<file path="config.mk">
export PLATFORM = ihp-sg13g2
export DESIGN_NAME = mdu_seq_ctrl
export DESIGN_NICKNAME = d
export VERILOG_FILES = /design/src/rtl/mdu_seq_ctrl.sv
export SDC_FILE = /design/constraint.sdc
export NUM_CORES = 1
export LEC_CHECK = 0
export BUFFER_PORTS_ARGS = -buffer_cell sg13g2_buf_1
export CORE_AREA = 18 18 81 84
export DETAILED_ROUTE_END_ITERATION = 10
export DIE_AREA = 0 0 99 102
export PLACE_DENSITY = 0.64
export SYNTH_ARGS = -nofsm -noshare
export SYNTH_HDL_FRONTEND = slang
export SYNTH_SLANG_ARGS = --single-unit
</file>
<file path="constraint.sdc">
create_clock -name clk -period 2.59 [get_ports clk]
set_clock_uncertainty 0.1 [all_clocks]
set_input_delay 0.518 -clock clk [delete_from_list [all_inputs] [get_ports clk]]
set_output_delay 0.518 -clock clk [all_outputs]
set_load 0.01 [all_outputs]
</file>
<file path="src/rtl/mdu_seq_ctrl.sv">
// mdu_seq_ctrl: MDU multi-cycle sequencer; MDU_DIV_ZERO_FAST_EN enables the divide-by-zero bypass
module mdu_seq_ctrl #(
  parameter int MUL_CYCLES = 3,
  parameter int DIV_CYCLES = 34,
  parameter int OP_WIDTH = 3,
  parameter int RD_WIDTH = 5
) (
  input  logic                clk,
  input  logic                rst_n,
  input  logic                id_valid_i,
  input  logic                md_op_i,
  input  logic [OP_WIDTH-1:0] mdu_op_i,
  input  logic [RD_WIDTH-1:0] rd_addr_i,
  input  logic                rs2_zero_i,
  input  logic                flush_i,
  input  logic                ex_ready_i,
  output logic                stall_o,
  output logic                mdu_start_o,
  output logic [OP_WIDTH-1:0] mdu_op_o,
  output logic                mdu_kill_o,
  output logic                result_valid_o,
  output logic [RD_WIDTH-1:0] wb_rd_addr_o,
  output logic                div_zero_o,
  output logic                busy_o
);
  localparam int MAXC = MUL_CYCLES > DIV_CYCLES ? MUL_CYCLES : DIV_CYCLES;
  localparam int CW = $clog2(MAXC + 1);
  typedef enum logic [1:0] {IDLE, RUN, DONE} state_t;
  state_t state;
  logic [CW-1:0] cnt;
  logic accept, is_div, fast, active;
  assign is_div = mdu_op_i[2];
`ifdef MDU_DIV_ZERO_FAST_EN
  assign fast = is_div & rs2_zero_i;
`else
  logic unused_rs2_zero;
  assign unused_rs2_zero = rs2_zero_i;
  assign fast = 1'b0;
`endif
  // rst_n gates accept so stall stays low throughout reset
  assign accept = rst_n & (state == IDLE) & id_valid_i & md_op_i & ~flush_i;
  assign active = state != IDLE;
  assign stall_o = accept | (state == RUN) | ((state == DONE) & ~ex_ready_i);
  assign mdu_kill_o = active & flush_i;
  assign result_valid_o = (state == DONE) & ~flush_i;
  assign busy_o = active;
  always_ff @(posedge clk or negedge rst_n) begin
    if (!rst_n) begin
      state <= IDLE;
      cnt <= '0;
      mdu_op_o <= '0;
      wb_rd_addr_o <= '0;
      div_zero_o <= 1'b0;
      mdu_start_o <= 1'b0;
    end else begin
      mdu_start_o <= accept & ~fast;
      if (mdu_kill_o) begin
        state <= IDLE;
        div_zero_o <= 1'b0;
      end else begin
        case (state)
          IDLE: if (accept) begin
            mdu_op_o <= mdu_op_i;
            wb_rd_addr_o <= rd_addr_i;
            cnt <= fast ? '0 : is_div ? CW'(DIV_CYCLES - 1) : CW'(MUL_CYCLES - 1);
            div_zero_o <= fast;
            state <= fast ? DONE : RUN;
          end
          RUN: if (cnt == '0) state <= DONE;
               else cnt <= cnt - 1'b1;
          DONE: if (ex_ready_i) begin
            state <= IDLE;
            div_zero_o <= 1'b0;
          end
          default: state <= IDLE;
        endcase
      end
    end
  end
endmodule

</file>
==> results of run 1 <==
-- per-stage QoR --
stage          instances  worst slack (ns)
6_report             115             0.932
5_1_grt              115             0.866
4_1_cts              115             0.928
3_5_place_dp         107             0.930
3_3_place_gp         107             0.942
2_1_floorplan         80              1.11
-- worst min-delay path: stages (launching register included) --
cell and delay [ns]:
dfrbpq_1 0.20, nand4_1 0.05, nand2_1 0.04
-- power groups by stage --
stage | Clock (mW) | Sequential (mW) | Combinational (mW)
6_report | 0.102 | 0.431 | 0.0904
5_1_grt | 0.117 | 0.434 | 0.101
2_1_floorplan | 0 | 0.439 | 0.0500
3_5_place_dp | 0 | 0.436 | 0.0910
3_3_place_gp | 0 | 0.434 | 0.0900
4_1_cts | 0.106 | 0.431 | 0.0920
-- cell families after synthesis --
logic type             after synthesis  share of synthesized area, %
flip-flops                          17                          56.1
AO/OA/AOI/OAI                       15                          9.41
other                                1                         0.489
multiplexers                         8                          9.90
buffers and inverters               10                          5.38
AND/OR/NAND/NOR                     29                          18.7
-- placed cells by master, fill, tap and decap left out, drive strengths merged --
| master | instances |
|---|---|
| o21ai | 9 |
| nand3 | 1 |
| mux2 | 8 |
| and4 | 1 |
| dfrbpq | 17 |
| nor2b | 1 |
| or2 | 2 |
| nand2b | 4 |
| nor4 | 1 |
| inv | 9 |
| nand4 | 1 |
| buf | 36 |
| nor2 | 6 |
| or3 | 2 |
| tielo | 1 |
| nor3 | 5 |
| and3 | 1 |
| a22oi | 2 |
| nand2 | 4 |
| a21oi | 4 |
-- final cells by class --
type	count	area, um2	area share [%]
clock inverters	3	16.3	0.947
flip-flops and latches	17	833	48.3
inverters	6	32.7	1.89
clock buffers	5	45.4	2.63
multi-input cells	52	564	32.7
tie cells	1	7.26	0.421
repair buffers	31	225	13.1
-- layer usage --
metal | GRT usage, % | routed length, um | vias to the layer above
Metal4 | 0 | 0 | 0
Metal5 | 0 | 0 | -
Metal2 | 9.54 | 1430 | 282
Metal1 | - | - | 353
Metal3 | 6.54 | 1260 | 0
-- synthesized netlist by cell type, drive strengths merged --
cell | n | area [um2]
a22oi | 2 | 21.7
o21ai | 9 | 81.6
nor2 | 6 | 47.2
and3 | 1 | 12.7
nand2 | 4 | 32.7
nor4 | 1 | 10.9
nand4 | 1 | 10.9
a21oi | 4 | 36.3
dfrbpq | 17 | 833
nand3 | 1 | 9.07
nor3 | 5 | 45.4
nor2b | 1 | 9.07
mux2 | 8 | 147
and4 | 1 | 16.3
or3 | 2 | 27.2
nand2b | 4 | 36.3
tielo | 1 | 7.26
inv | 6 | 32.7
or2 | 2 | 20.0
buf | 4 | 47.2
-- worst paths after layout --
| check | startpoint | endpoint | slack [ns] | cells past startpoint |
|---|---|---|---|---|
| min in group asynchronous | rst_n | state[1] | 0.45 | 1 |
| worst min-delay path | cnt[5] | cnt[4] | 0.21 | 2 |
| worst max-delay path | rst_n | stall_o | 0.93 | 5 |
| worst max register to register | state[0] | wb_rd_addr_o[3] | 1.43 | 5 |
| worst min register to register | cnt[5] | cnt[4] | 0.21 | 2 |
| max in group asynchronous | rst_n | wb_rd_addr_o[2] | 1.39 | 3 |
-- registers in the layout, indices dropped and copies added (netlist names) --
register	flops
mdu_start_o	1
mdu_op_o	3
wb_rd_addr_o	5
cnt	6
state	2
==> key figures, run 1 <==
Outcome
  – Result of the run: completed

Timing
  – Actual slew at the worst max-slew pin: 0.245 ns
  – Final period demand of the worst path: 1.66 ns
  – Sum of negative setup slack: 0 ns
  – Endpoints failing setup: 0
  – Worst rel slew slack: 90.2%
  – Unrepaired setup endpoints after global routing: no
  – Smallest hold slack: 0.213 ns
  – Final Max Tran Viols: 0
  – Maximum frequency from static timing analysis: 603 MHz
  – Number of hold-slack violations in the final timing report: 0
  – Number of max-fanout violations in the final report: 0
  – Final cycle utilization of the critical path: 64.0%

Yosys
  – Number of distinct standard cells referenced by the synthesized netlist: 27
  – Post-synthesis cell count: 80
  – Cell area after technology mapping: 1480 um2
  – Net count after synthesis: 95
  – Fraction of the yosys area taken by sequential cells: 56.1%
  – Avg Cell Area, Syn: 18.6 um2
  – Flops & latches, synth: 17
  – Count of synthesis-stage warnings from yosys: 1

Power and ir drop
  – Gate power share: 14.5%
  – Sw Pwr: 0.126 mW
  – Total power: 0.623 mW
  – Cell internal pwr: 0.497 mW
  – Fraction of power spent switching nets: 20.2%
  – Part of the power in the clock network: 16.3%
  – IR drop worst, VDD: 1.04 mV
  – Power density of the placed cells: 361 nW/um2
  – Sequential power share: 69.2%
  – Leakage: 149 nW

Drt
  – Iteration count of the initial detailed-routing pass: 2
  – Final Routed Wirelength: 2690 um
  – DR WL/cell: 23.4 um
  – Post-DR vias/cell: 5.52
  – Post-detailed-route DRC marker count: 0
  – Overall via count from detail_route: 635
  – ANT nets after route: 0
  – Drt first-iter violations: 58

Die
  – I/O Pins: 29
  – Die Area: 10,100 um2
  – Row count: 17
  – Core outline area: 4010 um2
  – Tap cells: 0
  – Die boundary height: 102 um
  – Initial core utilization: 37.0%
  – X dimension of the die: 99 um

Clocking
  – CTS root buffer: buf_2
  – Number of buffers added to fix hold violations after cts: 0
  – Sink count of the clock tree: 17
  – Number of buffers inserted during clock tree synthesis: 5
  – CTS HTree Levels: 2
  – Clock-pin slew on the worst setup and hold paths: 0.06 ns
  – Number of post-CTS setup repair buffers: 0
  – Post-CTS resize count: 0
  – Maximum count of clock buffers along a single path: 2
  – Clock latency reported for the late side of the worst-skew pair: 0.18 ns
  – TritonCTS clock tree: done

Critical path
  – Sort of element at the start of the critical path: input port
  – Number of buffers and inverters on the critical path: 2
  – CP most frequent cell: buf_1
  – Crit Path Max Fanout: 4
  – Data arrival at the endpoint of the critical path: 1.04 ns
  – Cell family contributing the most delay on the critical path: simple AND/OR/NAND/NOR gates
  – Data required time at the worst endpoint: 1.97 ns
  – Critical-path cell with the highest stage delay: and3_1
  – Maximum single-stage delay on the critical path: 0.16 ns
  – Critical Path Sink Type: output port
  – Ordered list of cells on the worst path: buf_1, and3_1, nand2_2, nand3_1, buf_1
  – Critical path type: in -> out

Final layout
  – Antenna fix cells: 0
  – Count of filler cells inserted in the layout: 251
  – Design area: 1720 um2
  – Layout net count: 129
  – Fraction of final layout cells with drive strength greater than 1: 9.57%
  – Core Util, Final: 43.0%
  – Area overhead of the layout relative to synthesis: 16.1%

GRT
  – Wire length of the first global-routing pass: 4230 um
  – Via count of the first global-routing pass: 664
  – Aggregate global routing overflow: 0
  – Pin count of the biggest net entering global routing: 9
  – Number of antenna violations at the first check in global routing: 0
  – Overall Global Routing Usage: 3.95%

Min path
  – Path type of the worst min-delay path: reg -> reg

Placed design
  – Final weighted congestion of routability-driven global placement: 0.504
  – HPWL after detailed placement: 2090 um
  – Count of buffers inserted at the top-level ports: 26
  – Placement-stage cell area: 1660 um2

Job
  – MaxCap Viol Count: 0
Note: power is estimated with default switching activity, not from simulation.
==> run 2, diff against run 1 <==
==> constraint.sdc (replaced) <==
create_clock -name clk -period 1.56 [get_ports clk]
set_clock_uncertainty 0.1 [all_clocks]
set_input_delay 0.312 -clock clk [delete_from_list [all_inputs] [get_ports clk]]
set_output_delay 0.312 -clock clk [all_outputs]
set_load 0.01 [all_outputs]
==> run 2 against run 1 <==
Net effect:
- global-route usage rose by 0.11 points
- sequential cell count did not move
- setup slack got worse by 0.67 ns
- clock power rose by 68%
- combinational power rose by 65%
- power rose by 66%
- largest cell class unchanged
- core utilization did not move
- critical path type is now reg -> out
- highest routed layer is now Metal4
==> key figures, run 2 (synthesized netlist as in run 1, its figures left out) <==
Final layout
  – Fraction of final layout cells with drive strength greater than 1: 9.57% (unchanged)
  – Largest register by flop count: cnt (unchanged)
  – Final std cells w/o fill: 115 (unchanged)
  – Count of filler cells inserted in the layout: 253 (was 251)
  – Flip-flop and latch area: 833 um2 (unchanged)
  – Highest-count cells in the layout ignoring fill and taps: 31 x buf_1, 17 x dfrbpq_1, 9 x inv_1, 9 x o21ai_1, 7 x mux2_1 (unchanged)
  – Antenna fix cells: 0 (unchanged)
  – Regs by FF count: cnt: 6 flops, wb_rd_addr_o: 5 flops, mdu_op_o: 3 flops (unchanged)
  – Max FFs per register: 6 (unchanged)
  – Most common cell after layout, fill and taps aside: buf_1 (unchanged)
  – Area of combinational cells with multiple inputs: 564 um2 (unchanged)
  – Area overhead of the layout relative to synthesis: 16.1% (unchanged)
  – Layout net count: 129 (unchanged)

Critical path
  – Maximum single-stage delay on the critical path: 0.22 ns (was 0.16 ns)
  – Sort of element at the start of the critical path: register (was input port)
  – Reg-to-reg setup timing slack: 0.43 ns (was 1.43 ns)
  – Critical Path Sink Type: output port (unchanged)
  – Ordered list of cells on the worst path: or2_2, nor2_2, nand2_2, nand3_1, buf_1 (was buf_1, and3_1, nand2_2, nand3_1, buf_1)
  – Data required time at the worst endpoint: 1.15 ns (was 1.97 ns)
  – Data arrival at the endpoint of the critical path: 0.88 ns (was 1.04 ns)
  – Crit Path Max Fanout: 6 (was 4)
  – Critical path type: reg -> out (was in -> out)
  – Number of buffers and inverters on the critical path: 1 (was 2)
  – Critical-path cell with the highest stage delay: dfrbpq_1 (was and3_1)
  – Cell family contributing the most delay on the critical path: simple AND/OR/NAND/NOR gates (unchanged)

Clocking
  – TritonCTS clock tree: done (unchanged)
  – Sink count of the clock tree: 17 (unchanged)
  – Number of post-CTS setup repair buffers: 0 (unchanged)
  – Post-CTS resize count: 0 (unchanged)
  – CTS HTree Levels: 2 (unchanged)
  – Number of buffers inserted during clock tree synthesis: 5 (unchanged)
  – CTS root buffer: buf_2 (unchanged)
  – Clock-pin slew on the worst setup and hold paths: 0.06 ns (about the same)
  – Number of buffers added to fix hold violations after cts: 0 (unchanged)
  – Clock latency reported for the late side of the worst-skew pair: 0.19 ns (was 0.18 ns)
  – Maximum count of clock buffers along a single path: 2 (unchanged)

GRT
  – Aggregate global routing overflow: 0 (unchanged)
  – Metal2 Track Usage GR: 10.4% (was 9.54%)
  – Pin count of the biggest net entering global routing: 9 (unchanged)
  – Wire length of the first global-routing pass: 4440 um (was 4230 um)
  – Via count of the first global-routing pass: 724 (was 664)
  – GR Metal4 Demand/Resource: 0% (unchanged)
  – Global Route Metal3 Usage: 6.28% (was 6.54%)
  – Number of antenna violations at the first check in global routing: 0 (unchanged)
  – GRT Max-Usage Layer: Metal2 (unchanged)
  – Overall Global Routing Usage: 4.07% (was 3.95%)

Placed design
  – Final weighted congestion of routability-driven global placement: 0.510 (was 0.504)
  – # placed instances: 107 (unchanged)
  – Count of buffers inserted at the top-level ports: 26 (unchanged)
  – HPWL after detailed placement: 2110 um (was 2090 um)

Timing
  – Final cycle utilization of the critical path: 82.9%
  – Actual slew at the worst max-slew pin: 0.237 ns (was 0.245 ns)
  – Final period demand of the worst path: 1.29 ns
  – Worst rel slew slack: 90.5% (was 90.2%)
  – Final Max Tran Viols: 0 (unchanged)
  – Number of hold-slack violations in the final timing report: 0 (unchanged)
  – Smallest hold slack: 0.211 ns (was 0.213 ns)
  – Number of max-fanout violations in the final report: 0 (unchanged)
  – Unrepaired setup endpoints after global routing: no (unchanged)
  – Endpoints failing setup: 0 (unchanged)
  – Sum of negative setup slack: 0 ns (unchanged)
  – Maximum frequency from static timing analysis: 773 MHz

Drt
  – DR WL/cell: 23.2 um (was 23.4 um)
  – Post-DR vias/cell: 5.76 (was 5.52)
  – Overall via count from detail_route: 662 (was 635)
  – Drt first-iter violations: 45 (was 58)
  – Iteration count of the initial detailed-routing pass: 4 (was 2)
  – ANT nets after route: 0 (unchanged)
  – Final Routed Wirelength: 2670 um (was 2690 um)
  – Post-detailed-route DRC marker count: 0 (unchanged)

Min path
  – Path type of the worst min-delay path: in -> reg (was reg -> reg)

Die
  – X dimension of the die: 99 um (unchanged)
  – Core outline area: 4010 um2 (unchanged)
  – Tap cells: 0 (unchanged)
  – Die Area: 10,100 um2 (unchanged)
  – Die boundary height: 102 um (unchanged)
  – Initial core utilization: 37.0% (unchanged)
  – I/O Pins: 29 (unchanged)
  – Row count: 17 (unchanged)

Power and ir drop
  – Leakage: 148 nW (was 149 nW)
  – IR drop worst, VDD: 1.56 mV (was 1.04 mV)
  – Power density of the placed cells: 600 nW/um2 (was 361 nW/um2)

Job
  – MaxCap Viol Count: 0 (unchanged)

Outcome
  – Result of the run: completed (unchanged)
[run 2: path summary, 6_finish.rpt]
path / start / to / cells past startpoint
worst max-delay path: state[0] / stall_o / 5
worst min register to register: cnt[5] / cnt[4] / 2
worst min-delay path: mdu_op_i[0] / mdu_op_o[0] / 2
worst max register to register: state[0] / wb_rd_addr_o[3] / 5
min in group asynchronous: rst_n / cnt[5] / 1
max in group asynchronous: rst_n / wb_rd_addr_o[4] / 2
[run 2: stage by stage]
stage | worst slack (ns) | power [mW] | utilization [%] | area (um2)
6_report | 0.266 | 1.03 | 43.0 | 1720
5_1_grt | 0.167 | 1.09 | 43.0 | 1720
4_1_cts | 0.247 | 1.04 | 43.0 | 1720
3_5_place_dp | 0.219 | 0.874 | 41.4 | 1660
3_3_place_gp | 0.247 | 0.871 | 41.4 | 1660
2_1_floorplan | 0.491 | 0.811 | - | 1480
[run 2: worst reg2reg max path, delay by kind of cell, from the launching register on]
kind          cells  stage delay (ns)
mux               1             0.19
flops             1             0.22
simple gates      3             0.31
buf+inv           1             0.20
[run 2: cell type report]
cell class	instances	area share, %
sequential	17	48.3
multi-input combinational	52	32.7
timing repair buffer	31	13.1
clock buffer	5	2.63
inverter	6	1.89
clock inverter	3	0.947
tie	1	0.421
[run 2: report_power, final]
| part | internal, mW | switching (mW) | total (mW) |
|---|---|---|---|
| sequential | 0.682 | 0.0316 | 0.714 |
| combinational | 0.0732 | 0.0755 | 0.149 |
| clock | 0.0694 | 0.101 | 0.171 |
| total | 0.825 | 0.208 | 1.03 |
[run 2: metal layers]
layer	wire (um)	share of wire, %	up-vias
Metal1	-	-	354
Metal2	1510	56	304
Metal3	1160	43	4
Metal4	10	0.37	0
Metal5	0	0	-
